Note: the PDK is modified. The flow below ran on ASAP7 with modified .lib files, in which the cells' delays, pin capacitances and power were randomly rescaled. The results are therefore not those of the original ASAP7. The other PDK files (.lef, .gds, wire RC) are unchanged.

## src/rtl/mux_2to1.sv

```systemverilog
// 2:1 selector: combinational output Y plus a registered copy, registered select
// and a saturating count of select transitions for debug visibility.
module mux_2to1 #(
    parameter int WIDTH = 1,
    parameter int CNT_W = 8
) (
    input  logic             clk,
    input  logic             rst,
    input  logic [WIDTH-1:0] A,
    input  logic [WIDTH-1:0] B,
    input  logic             S,
    input  logic             en,
    output logic [WIDTH-1:0] Y,
    output logic [WIDTH-1:0] Y_r,
    output logic             sel_r,
    output logic [CNT_W-1:0] sw_cnt
);

    function automatic logic [CNT_W-1:0] sat_inc(input logic [CNT_W-1:0] v);
        return (&v) ? v : v + CNT_W'(1);
    endfunction

    logic [WIDTH-1:0] y_r_q, y_r_d;
    logic             sel_r_q, sel_r_d;
    logic             s_prev_q, s_prev_d;
    logic [CNT_W-1:0] sw_cnt_q, sw_cnt_d;

    // Plain conditional keeps X-select merging: bits where A==B still resolve.
    assign Y = S ? B : A;

    always_comb begin
        y_r_d    = y_r_q;
        sel_r_d  = sel_r_q;
        s_prev_d = S;
        sw_cnt_d = sw_cnt_q;
        if (en) begin
            y_r_d   = Y;
            sel_r_d = S;
        end
        if (S != s_prev_q) begin
            sw_cnt_d = sat_inc(sw_cnt_q);
        end
    end

    always_ff @(posedge clk) begin
        if (rst) begin
            y_r_q    <= '0;
            sel_r_q  <= 1'b0;
            s_prev_q <= 1'b0;
            sw_cnt_q <= '0;
        end else begin
            y_r_q    <= y_r_d;
            sel_r_q  <= sel_r_d;
            s_prev_q <= s_prev_d;
            sw_cnt_q <= sw_cnt_d;
        end
    end

    assign Y_r    = y_r_q;
    assign sel_r  = sel_r_q;
    assign sw_cnt = sw_cnt_q;

endmodule

```

## config.mk

```make
export PLATFORM = asap7
export DESIGN_NAME = mux_2to1
export DESIGN_NICKNAME = d
export VERILOG_FILES = /design/src/rtl/mux_2to1.sv
export SDC_FILE = /design/constraint.sdc
export NUM_CORES = 1
export LEC_CHECK = 0
export BUFFER_PORTS_ARGS = -buffer_cell BUFx4_ASAP7_75t_R
export CAP_MARGIN = 20
export CORE_AREA = 1.5 1.5 5.6 5.8
export CORNER = WC
export CTS_CLUSTER_DIAMETER = 5
export DETAILED_ROUTE_END_ITERATION = 8
export DIE_AREA = 0 0 7.1 7.3
export GPL_ROUTABILITY_DRIVEN = 0
export PLACE_DENSITY = 0.76
export SYNTH_ARGS = -nofsm -noshare
export SYNTH_HDL_FRONTEND = slang
export SYNTH_SLANG_ARGS = --single-unit
export WC_NLDM_LIB_FILES = /design/modified/asap7sc7p5t_AO_RVT_SS_nldm_211120.lib /design/modified/asap7sc7p5t_INVBUF_RVT_SS_nldm_220122.lib /design/modified/asap7sc7p5t_OA_RVT_SS_nldm_211120.lib /design/modified/asap7sc7p5t_SIMPLE_RVT_SS_nldm_211120.lib /design/modified/asap7sc7p5t_SEQ_RVT_SS_nldm_220123.lib
```

## constraint.sdc

```tcl
# times in ps, capacitances in fF
create_clock -name clk -period 1017 [get_ports clk]
set_clock_uncertainty 10 [all_clocks]
set_input_delay 50.85 -clock clk [delete_from_list [all_inputs] [get_ports clk]]
set_output_delay 50.85 -clock clk [all_outputs]
set_load 2 [all_outputs]
```

## asap7_excerpts/config.mk

```make
# From asap7/config.mk (excerpt)
# The design's config.mk overrides what is set with ?=.
export DONT_USE_CELLS          = *x1p*_ASAP7* *xp*_ASAP7*
export DONT_USE_CELLS          += SDF* ICG*
export PLACE_DENSITY ?= 0.60
export MIN_ROUTING_LAYER       ?= M2
export MIN_CLK_ROUTING_LAYER   ?= M4
export MAX_ROUTING_LAYER       ?= M7
```

## asap7_excerpts/tech.lef

```lef
# From asap7/lef/asap7_tech_1x_201209.lef (excerpt)
LAYER M2
  TYPE ROUTING ;
  DIRECTION HORIZONTAL ;
  WIDTH 0.018 ;
  PITCH 0.045 0.036 ;
END M2
LAYER M3
  TYPE ROUTING ;
  DIRECTION VERTICAL ;
  PITCH 0.036 ;
  WIDTH 0.018 ;
END M3
LAYER M4
  TYPE ROUTING ;
  DIRECTION HORIZONTAL ;
  PITCH 0.048 ;
  WIDTH 0.024 ;
END M4
LAYER M5
  TYPE ROUTING ;
  DIRECTION VERTICAL ;
  PITCH 0.048 ;
  WIDTH 0.024 ;
END M5
LAYER M6
  TYPE ROUTING ;
  DIRECTION HORIZONTAL ;
  PITCH 0.064 ;
  WIDTH 0.032 ;
END M6
LAYER M7
  TYPE ROUTING ;
  DIRECTION VERTICAL ;
  PITCH 0.064 ;
  WIDTH 0.032 ;
  TYPE ROUTING ;
  DIRECTION VERTICAL ;
END M7
# From asap7/lef/asap7sc7p5t_28_R_1x_220121a.lef (excerpt)
SITE asap7sc7p5t
  CLASS CORE ;
  SIZE 0.054 BY 0.270 ;
END asap7sc7p5t
```

## asap7_excerpts/setRC.tcl

```tcl
# From asap7/setRC.tcl (excerpt)
# Resistance in kohm and capacitance in fF, per um of wire. Final timing uses extracted values instead.
set_layer_rc -layer M2 -resistance 4.62311E-02 -capacitance 1.84542E-01
set_layer_rc -layer M3 -resistance 3.63251E-02 -capacitance 1.53955E-01
set_layer_rc -layer M4 -resistance 2.03083E-02 -capacitance 1.89434E-01
set_layer_rc -layer M5 -resistance 1.93005E-02 -capacitance 1.71593E-01
set_layer_rc -layer M6 -resistance 1.18619E-02 -capacitance 1.76146E-01
set_layer_rc -layer M7 -resistance 1.25311E-02 -capacitance 1.47030E-01
set_wire_rc -signal -resistance 3.23151E-02 -capacitance 1.73323E-01
set_wire_rc -clock -resistance 5.13971E-02 -capacitance 1.44549E-01
```

## asap7_excerpts/modified/cells.lib

```liberty
/* modified .lib: these are not the original PDK's values */
/* Excerpt of the modified library that the flow read. Cells: for some kinds of gate, the type with
   the most instances after synthesis. Some cells of the worst setup path after synthesis are
   included. Some of that path's arcs have their delay table, with only the index points near the
   path's slews and loads. Further tables are examples, with their first few index points only.
   Units and nominal conditions, the same in each file, are given once. Everything else is left out.
   */
/* /design/modified/asap7sc7p5t_AO_RVT_SS_nldm_211120.lib (modified) */
library (asap7sc7p5t_AO_RVT_SS_nldm_211120) {
  delay_model : table_lookup;
  capacitive_load_unit (1,ff);
  leakage_power_unit : "1pW";
  time_unit : "1ps";
  voltage_unit : "1V";
  nom_voltage : 0.63;
  lu_table_template (delay_template_7x7_x1) {
    variable_1 : input_net_transition;
    variable_2 : total_output_net_capacitance;
  }
  cell (AOI21x1_ASAP7_75t_R) {
    area : 0.11664;
    leakage_power () {
      value : 2459.93;
    }
    pin (Y) {
      direction : output;
      function : "(!A1 * !B) + (!A2 * !B)";
      timing () {
        related_pin : "A1";
        timing_sense : negative_unate;
        timing_type : combinational;
        cell_rise (delay_template_7x7_x1) {
          index_1 ("5, 10");
          index_2 ("0.36, 0.72, 1.44");
          values ( \
            "10.5992, 12.7624, 16.9275", \
            "11.6454, 13.8244, 18.0498" \
          );
        }
      }
    }
    pin (A1) {
      direction : input;
      capacitance : 1.55447;
    }
    pin (A2) {
      direction : input;
      capacitance : 1.33688;
    }
    pin (B) {
      direction : input;
      capacitance : 1.61019;
    }
  }
}
/* /design/modified/asap7sc7p5t_INVBUF_RVT_SS_nldm_220122.lib (modified) */
library (asap7sc7p5t_INVBUF_RVT_SS_nldm_211120) {
  lu_table_template (delay_template_7x7_x1) {
    variable_1 : input_net_transition;
    variable_2 : total_output_net_capacitance;
  }
  power_lut_template (power_template_7x7_x1) {
    variable_1 : input_transition_time;
    variable_2 : total_output_net_capacitance;
  }
  cell (BUFx6f_ASAP7_75t_R) {
    area : 0.1458;
    leakage_power () {
      value : 3847.24;
    }
    pin (Y) {
      direction : output;
      function : "A";
      timing () {
        related_pin : "A";
        timing_sense : positive_unate;
        timing_type : combinational;
        cell_rise (delay_template_7x7_x1) {
          index_1 ("5, 10");
          index_2 ("2.88, 5.76, 11.52");
          values ( \
            "18.2748, 21.646, 27.6272", \
            "19.9675, 23.3961, 29.3274" \
          );
        }
      }
    }
    pin (A) {
      direction : input;
      capacitance : 1.60051;
    }
  }
  cell (INVx1_ASAP7_75t_R) {
    area : 0.04374;
    leakage_power () {
      value : 509.154;
    }
    pin (Y) {
      direction : output;
      function : "!A";
      timing () {
        related_pin : "A";
        timing_sense : negative_unate;
        timing_type : combinational;
        cell_rise (delay_template_7x7_x1) {
          index_1 ("20, 40");
          index_2 ("0.72, 1.44, 2.88");
          values ( \
            "13.8411, 18.2262, 26.6772", \
            "18.3526, 24.4118, 33.5843" \
          );
        }
      }
      internal_power () {
        related_pin : "A";
        rise_power (power_template_7x7_x1) {
          index_1 ("5, 10, 20");
          index_2 ("0.72, 1.44");
          values ( \
            "0.0987548, 0.100279", \
            "0.0959317, 0.0981047", \
            "0.092697, 0.0941994" \
          );
        }
      }
    }
    pin (A) {
      direction : input;
      capacitance : 0.729245;
    }
  }
}
/* /design/modified/asap7sc7p5t_OA_RVT_SS_nldm_211120.lib (modified) */
library (asap7sc7p5t_OA_RVT_SS_nldm_211120) {
  lu_table_template (delay_template_7x7_x1) {
    variable_1 : input_net_transition;
    variable_2 : total_output_net_capacitance;
  }
  cell (OA211x2_ASAP7_75t_R) {
    area : 0.11664;
    leakage_power () {
      value : 3187.5;
    }
    pin (Y) {
      direction : output;
      function : "(A1 * B * C) + (A2 * B * C)";
    }
    pin (A1) {
      direction : input;
      capacitance : 0.656151;
    }
    pin (A2) {
      direction : input;
      capacitance : 0.698034;
    }
    pin (B) {
      direction : input;
      capacitance : 0.529166;
    }
    pin (C) {
      direction : input;
      capacitance : 0.543976;
    }
  }
  cell (OA21x2_ASAP7_75t_R) {
    area : 0.10206;
    pin (Y) {
      direction : output;
      function : "(A1 * B) + (A2 * B)";
      timing () {
        related_pin : "A2";
        timing_sense : positive_unate;
        timing_type : combinational;
        cell_rise (delay_template_7x7_x1) {
          index_1 ("20, 40, 80");
          index_2 ("1.44, 2.88");
          values ( \
            "38.2111, 44.5889", \
            "45.2262, 51.5765", \
            "56.0667, 62.5306" \
          );
        }
      }
    }
    pin (A1) {
      direction : input;
      capacitance : 0.743857;
    }
    pin (A2) {
      direction : input;
      capacitance : 0.78724;
    }
    pin (B) {
      direction : input;
      capacitance : 0.770832;
    }
  }
}
/* /design/modified/asap7sc7p5t_SIMPLE_RVT_SS_nldm_211120.lib (modified) */
library (asap7sc7p5t_SIMPLE_RVT_SS_nldm_211120) {
  lu_table_template (delay_template_7x7_x1) {
    variable_1 : input_net_transition;
    variable_2 : total_output_net_capacitance;
  }
  power_lut_template (power_template_7x7_x1) {
    variable_1 : input_transition_time;
    variable_2 : total_output_net_capacitance;
  }
  cell (AND2x2_ASAP7_75t_R) {
    area : 0.08748;
    leakage_power () {
      value : 1580.92;
    }
    pin (Y) {
      direction : output;
      function : "(A * B)";
      timing () {
        related_pin : "A";
        timing_sense : positive_unate;
        timing_type : combinational;
        cell_rise (delay_template_7x7_x1) {
          index_1 ("5, 10, 20");
          index_2 ("1.44, 2.88");
          values ( \
            "46.7471, 56.1205", \
            "49.1028, 58.4715", \
            "53.4305, 62.77" \
          );
        }
      }
      internal_power () {
        related_pin : "B";
        rise_power (power_template_7x7_x1) {
          index_1 ("5, 10");
          index_2 ("1.44, 2.88");
          values ( \
            "0.0985821, 0.102878", \
            "0.0973765, 0.101387" \
          );
        }
      }
    }
    pin (A) {
      direction : input;
      capacitance : 0.53252;
    }
    pin (B) {
      direction : input;
      capacitance : 0.583562;
    }
  }
  cell (NAND2x1_ASAP7_75t_R) {
    area : 0.08748;
    leakage_power () {
      value : 1203.48;
    }
    pin (Y) {
      direction : output;
      function : "(!A) + (!B)";
      timing () {
        related_pin : "A";
        timing_sense : negative_unate;
        timing_type : combinational;
        cell_rise (delay_template_7x7_x1) {
          index_1 ("5, 10");
          index_2 ("0.72, 1.44");
          values ( \
            "20.9837, 27.6374", \
            "23.2886, 29.9994" \
          );
        }
      }
    }
    pin (A) {
      direction : input;
      capacitance : 1.40585;
    }
    pin (B) {
      direction : input;
      capacitance : 1.40515;
    }
  }
  cell (NOR2x1_ASAP7_75t_R) {
    area : 0.08748;
    leakage_power () {
      value : 1595.99;
    }
    pin (Y) {
      direction : output;
      function : "(!A * !B)";
      timing () {
        related_pin : "A";
        timing_sense : negative_unate;
        timing_type : combinational;
        cell_rise (delay_template_7x7_x1) {
          index_1 ("5, 10, 20");
          index_2 ("0.72, 1.44");
          values ( \
            "17.0125, 22.6857", \
            "19.0037, 24.7189", \
            "22.4507, 28.2086" \
          );
        }
      }
    }
    pin (A) {
      direction : input;
      capacitance : 1.06243;
    }
    pin (B) {
      direction : input;
      capacitance : 1.07989;
    }
  }
  cell (OR3x1_ASAP7_75t_R) {
    area : 0.08748;
    leakage_power () {
      value : 1105.6;
    }
    pin (Y) {
      direction : output;
      function : "(A) + (B) + (C)";
    }
    pin (A) {
      direction : input;
      capacitance : 0.61508;
    }
    pin (B) {
      direction : input;
      capacitance : 0.572211;
    }
    pin (C) {
      direction : input;
      capacitance : 0.572795;
    }
  }
  cell (OR4x2_ASAP7_75t_R) {
    area : 0.11664;
    pin (Y) {
      direction : output;
      function : "(A) + (B) + (C) + (D)";
      timing () {
        related_pin : "D";
        timing_sense : positive_unate;
        timing_type : combinational;
        cell_fall (delay_template_7x7_x1) {
          index_1 ("80, 160");
          index_2 ("1.44, 2.88, 5.76, 11.52");
          values ( \
            "105.441, 114.825, 129.385, 152.78", \
            "115.896, 125.692, 140.804, 164.781" \
          );
        }
      }
    }
    pin (A) {
      direction : input;
      capacitance : 0.618694;
    }
    pin (B) {
      direction : input;
      capacitance : 0.5687;
    }
    pin (C) {
      direction : input;
      capacitance : 0.566044;
    }
    pin (D) {
      direction : input;
      capacitance : 0.586079;
    }
  }
  cell (OR5x2_ASAP7_75t_R) {
    area : 0.13122;
    pin (Y) {
      direction : output;
      function : "(A) + (B) + (C) + (D) + (E)";
      timing () {
        related_pin : "D";
        timing_sense : positive_unate;
        timing_type : combinational;
        cell_fall (delay_template_7x7_x1) {
          index_1 ("40, 80");
          index_2 ("1.44, 2.88");
          values ( \
            "117.721, 128.15", \
            "125.123, 135.519" \
          );
        }
      }
    }
    pin (A) {
      direction : input;
      capacitance : 0.540263;
    }
    pin (B) {
      direction : input;
      capacitance : 0.483922;
    }
    pin (C) {
      direction : input;
      capacitance : 0.482072;
    }
    pin (D) {
      direction : input;
      capacitance : 0.484697;
    }
    pin (E) {
      direction : input;
      capacitance : 0.526984;
    }
  }
  cell (XNOR2x2_ASAP7_75t_R) {
    area : 0.16038;
    leakage_power () {
      value : 3050.36;
    }
    pin (Y) {
      direction : output;
      function : "(A * B) + (!A * !B)";
      timing () {
        related_pin : "A";
        timing_sense : positive_unate;
        timing_type : combinational;
        when : "B";
        cell_rise (delay_template_7x7_x1) {
          index_1 ("5, 10");
          index_2 ("1.44, 2.88");
          values ( \
            "43.8272, 51.9156", \
            "45.6461, 53.7373" \
          );
        }
      }
    }
    pin (A) {
      direction : input;
      capacitance : 1.01948;
    }
    pin (B) {
      direction : input;
      capacitance : 0.970434;
    }
  }
}
/* /design/modified/asap7sc7p5t_SEQ_RVT_SS_nldm_220123.lib (modified) */
library (asap7sc7p5t_SEQ_RVT_SS_nldm_220123) {
  lu_table_template (delay_template_7x7) {
    variable_1 : input_net_transition;
    variable_2 : total_output_net_capacitance;
  }
  power_lut_template (passive_power_template_7x1) {
    variable_1 : input_transition_time;
  }
  cell (DFFHQNx1_ASAP7_75t_R) {
    area : 0.2916;
    leakage_power () {
      value : 4281.61;
    }
    pin (QN) {
      direction : output;
      function : "IQN";
      timing () {
        related_pin : "CLK";
        timing_sense : non_unate;
        timing_type : rising_edge;
        cell_fall (delay_template_7x7) {
          index_1 ("5, 10");
          index_2 ("1.44, 2.88, 5.76");
          values ( \
            "89.6117, 104.782, 126.868", \
            "91.7097, 106.895, 128.987" \
          );
        }
      }
    }
    pin (CLK) {
      direction : input;
      capacitance : 0.535966;
      internal_power () {
        when : "(!D * !QN)";
        fall_power (passive_power_template_7x1) {
          index_1 ("5, 10");
          values ( \
            "0.379094, 0.377327" \
          );
        }
      }
    }
    pin (D) {
      direction : input;
      capacitance : 0.629671;
    }
    ff (IQN,IQNN) {
      clocked_on : "CLK";
      next_state : "!D";
    }
  }
}
```

(results with the modified .lib)
==> The excerpt's cells in the synthesized netlist <==
{ "synth_cells_by_type": {"columns": ["cell", "n", "total_area_um2"], "rows": [
  ["INVx1", 14, 0.612],
  ["DFFHQNx1", 11, 3.208],
  ["AND2x2", 4, 0.350],
  ["AOI21x1", 3, 0.350],
  ["OA211x2", 3, 0.350],
  ["OR3x1", 3, 0.262],
  ["XNOR2x2", 2, 0.321],
  ["OR4x2", 2, 0.233],
  ["OA21x2", 2, 0.204],
  ["NAND2x1", 2, 0.175],
  ["NOR2x1", 2, 0.175],
  ["BUFx6f", 1, 0.146],
  ["OR5x2", 1, 0.131],
  ["other types (8)", 12, 1.575],
  ["total", 62, 8.092]
]} }

==> Cell delays on the worst setup path before layout <==
OpenSTA, ideal clock, no wires.
{ "synth_launch": {"path_kind": "reg-to-reg", "launch_clock_arrival_ps": 0.0} }
{ "synth_path_arcs": {"columns": ["cell", "arc", "edges", "input_slew_ps", "fanout", "output_load_fF", "arc_delay_ps", "t_out_ps"], "rows": [
  ["DFFHQNx1", "CLK -> QN", "rise -> fall", 0.0, 6, 5.46, 122.4, 122.4],
  ["OR4x2", "D -> Y", "fall -> fall", 91.4, 6, 4.99, 127.1, 249.5],
  ["OR5x2", "D -> Y", "fall -> fall", 60.7, 1, 0.73, 116.4, 365.9],
  ["INVx1", "A -> Y", "fall -> rise", 36.6, 2, 2.12, 27.7, 393.6],
  ["OA21x2", "A2 -> Y", "rise -> rise", 35.5, 1, 0.63, 40.1, 433.7]
]} }
{ "synth_capture": {"arrival_time_ps": 433.7, "required_time_ps": 973.1, "setup_slack_ps": 539.4} }

(results with the modified .lib)
==> impl_metrics.json <==
{
  "root_buffer": "BUFx2",
  "m2_length_um": 60,
  "totalWireLength_um": 133,
  "netlist_instances": 62,
  "synthXorXnorAreaFrac_pct": 8.11,
  "cts_buffer_depth": 2,
  "drive_above_1_share_pct": 45.1,
  "tns_ps": 0,
  "first_iter_violations": 7,
  "final_common_cell": "BUFx4",
  "dp_slack_ps": 499,
  "fp.dieW_um": 7.10,
  "synth_cell_types": 21,
  "clock_sinks": 11,
  "worstPathMaxFanout": 8,
  "drc_errors": 0,
  "period_needed_ps": 517,
  "timing.final.max_slew_violations": 0,
  "maxCapViolations": 0,
  "total_power_mw": 0.0185,
  "crit_chain": "OR4x2, OAI21x1, OR3x1, AND3x2",
  "setup_slack_ps": 500,
  "synth_fa_ha_area_share_pct": 0,
  "final_nets": 89,
  "required_ps": 1041,
  "grt_overflow_total": 0,
  "critPathLaunchType": "flip-flop",
  "cts.repair.resized": 0,
  "worstSetupPathType": "reg -> reg",
  "clk_latency_ps": 56,
  "dieArea_sq_um": 51.8,
  "die_height_um": 7.30,
  "num_io_pins": 17,
  "area_growth_pct": 33.7,
  "hold_class": "in -> reg",
  "setup_violations": 0,
  "numCtsBuffers": 3,
  "grt.total_usage_pct": 3.42,
  "rsz0062_at_grt": "no",
  "drt-pass1-iter-count": 2,
  "finalCritPeriodShare_pct": 50.9,
  "syn_area_sq_um": 8.09,
  "rrSetupSlack_ps": 500,
  "ir_drop_mv": 0.380,
  "wl_per_cell_um": 1.19,
  "final_hold_viol_count": 0,
  "max_slew_margin_pct": 48.2,
  "synth-simple-area-share_pct": 20.9,
  "rows": 15,
  "syn-num-nets": 68,
  "cp_slowest_cell": "DFFHQNx1",
  "place_hpwl_um": 112,
  "cellPowerDensity_nw_per_um2": 1710,
  "r2r_cells": 4,
  "route.antenna.remaining_nets": 0,
  "routed_via_density": 4.84,
  "r2r-end": "sw_cnt[1]$_SDFFE_PP0P_",
  "yosysSeqAreaShare_pct": 39.6,
  "grt_pass1_vias": 512,
  "leakage_nw": 144,
  "wl_m3_um": 52,
  "syn_avg_cell_area_sq_um": 0.131,
  "start_util_pct": 49.3,
  "r2r-start": "sw_cnt[0]$_SDFFE_PP0P_",
  "fin_cells": 112,
  "vias": 542,
  "grt_max_degree": 9,
  "ys_warn_count": 1,
  "crit_path_end": "sw_cnt[1]$_SDFFE_PP0P_",
  "h-tree-depth": 1,
  "route.m4.wl_um": 13,
  "ys_ff_latch": 11,
  "critPathLaunch": "sw_cnt[0]$_SDFFE_PP0P_",
  "cts_tree": "done",
  "fmax_mhz": 1930,
  "slowest_delay_ps": 157,
  "status": "finished clean",
  "worstMarginPinSlew_ps": 166,
  "core-area_sq_um": 16.4,
  "layout_common_cells": "BUFx4 (16), INVx1 (14), DFFHQNx1 (11), BUFx2 (5), AND2x2 (4)",
  "synth_compound_area_share_pct": 22.0,
  "cp-end-kind": "flip-flop",
  "cts.clk_slew.worst_paths_ps": 34,
  "diodes": 0,
  "arrival_ps": 541,
  "grt_first_pass_wirelength_um": 215,
  "numPortBuffers": 16,
  "synth_comb_area_leader": "compound AO/OA/AOI/OAI gates",
  "dpl.cell_count": 107
}
-- what timing repair did --
| item | in CTS | in global routing |
|---|---|---|
| setup buffers | 0 | 0 |
| hold endpoints to repair | 1 | 0 |
| endpoints found under the setup margin | 0 | 0 |
| hold buffers | 1 | 0 |
-- critical path, delay by kind of cell (launching register included) --
kind | cells | cell delay, ps
AND/OR/NAND/NOR | 3 | 262
flip-flops | 1 | 157
AO/OA/AOI/OAI | 1 | 66
-- area by class of cell --
cell class	count	area, sq um
Clock buffer	4	0.292
Fill cell	98	5.58
Inverter	14	0.612
Multi-Input combinational cell	36	4.13
Sequential cell	11	3.21
Tap cell	30	0.875
Timing Repair Buffer	17	1.71
-- worst min path at each step --
| stage | startpoint | end | slack, ps | cells after the start |
|---|---|---|---|---|
| 6_report | rst | sw_cnt[2]$_SDFFE_PP0P_ | 20 | 3 |
| 5_1_grt | rst | sw_cnt[2]$_SDFFE_PP0P_ | 19 | 3 |
| 4_1_cts | rst | sw_cnt[2]$_SDFFE_PP0P_ | 19 | 3 |
| 3_5_place_dp | rst | sw_cnt[2]$_SDFFE_PP0P_ | 67 | 2 |
| 3_3_place_gp | rst | sw_cnt[2]$_SDFFE_PP0P_ | 67 | 2 |
| 2_1_floorplan | rst | sw_cnt[2]$_SDFFE_PP0P_ | 31 | 1 |
-- cell families (layout without fill, tap and decap cells) --
group | Yosys count | in the layout
AO/OA/AOI/OAI | 15 | 15
flip-flops | 11 | 11
XOR/XNOR | 4 | 4
buffers and inverters | 15 | 35
AND/OR/NAND/NOR | 17 | 17
-- per-layer routing --
metal | GRT usage [%] | part of all wire, % | up-vias
M7 | 0 | 0 | -
M6 | 0 | 0 | 0
M5 | 1.78 | 4.5 | 0
M4 | 2.03 | 9.8 | 8
M3 | 5.61 | 39 | 25
M2 | 7.48 | 45 | 266
M1 | - | - | 243
-- state kept, by name, indices dropped and copies added, names as in the netlist --
signal / flops
sw_cnt: 8
Y_r: 1
s_prev_q: 1
sel_r: 1
-- Yosys cell counts --
cell type | instances | area, sq um
DFFHQNx1 | 11 | 3.21
AND3x2 | 1 | 0.102
NAND2x1 | 2 | 0.175
XNOR2x1 | 1 | 0.175
OR4x1 | 1 | 0.102
INVx1 | 14 | 0.612
NOR2x1 | 2 | 0.175
AO21x1 | 2 | 0.175
OA21x2 | 2 | 0.204
BUFx6f | 1 | 0.146
OAI21x1 | 3 | 0.350
NOR3x1 | 1 | 0.160
AOI21x1 | 3 | 0.350
OR3x1 | 3 | 0.262
XOR2x2 | 1 | 0.160
OA211x2 | 3 | 0.350
AND2x2 | 4 | 0.350
XNOR2x2 | 2 | 0.321
AOI211x1 | 2 | 0.350
OR5x2 | 1 | 0.131
OR4x2 | 2 | 0.233
-- through the flow --
| step | hold WS [ps] | util (%) | instance area (sq um) |
|---|---|---|---|
| after floorplan | 31.0 | - | 8.09 |
| after global placement | 67.0 | 63.7 | 10.5 |
| after detailed placement | 66.9 | 63.7 | 10.5 |
| after CTS | 19.0 | 66.0 | 10.8 |
| after global routing | 18.6 | 66.0 | 10.8 |
| final | 19.7 | 66.0 | 10.8 |
-- where the power goes --
group	internal (mW)	total, mW	leakage (nW)	switching [mW]
clock network	0.00177	0.00579	2.56	0.00401
registers	0.00885	0.00962	39.7	0.000735
logic	0.00122	0.00308	101	0.00176
total	0.0118	0.0185	144	0.00651
Note: power is estimated with default switching activity, not from simulation.
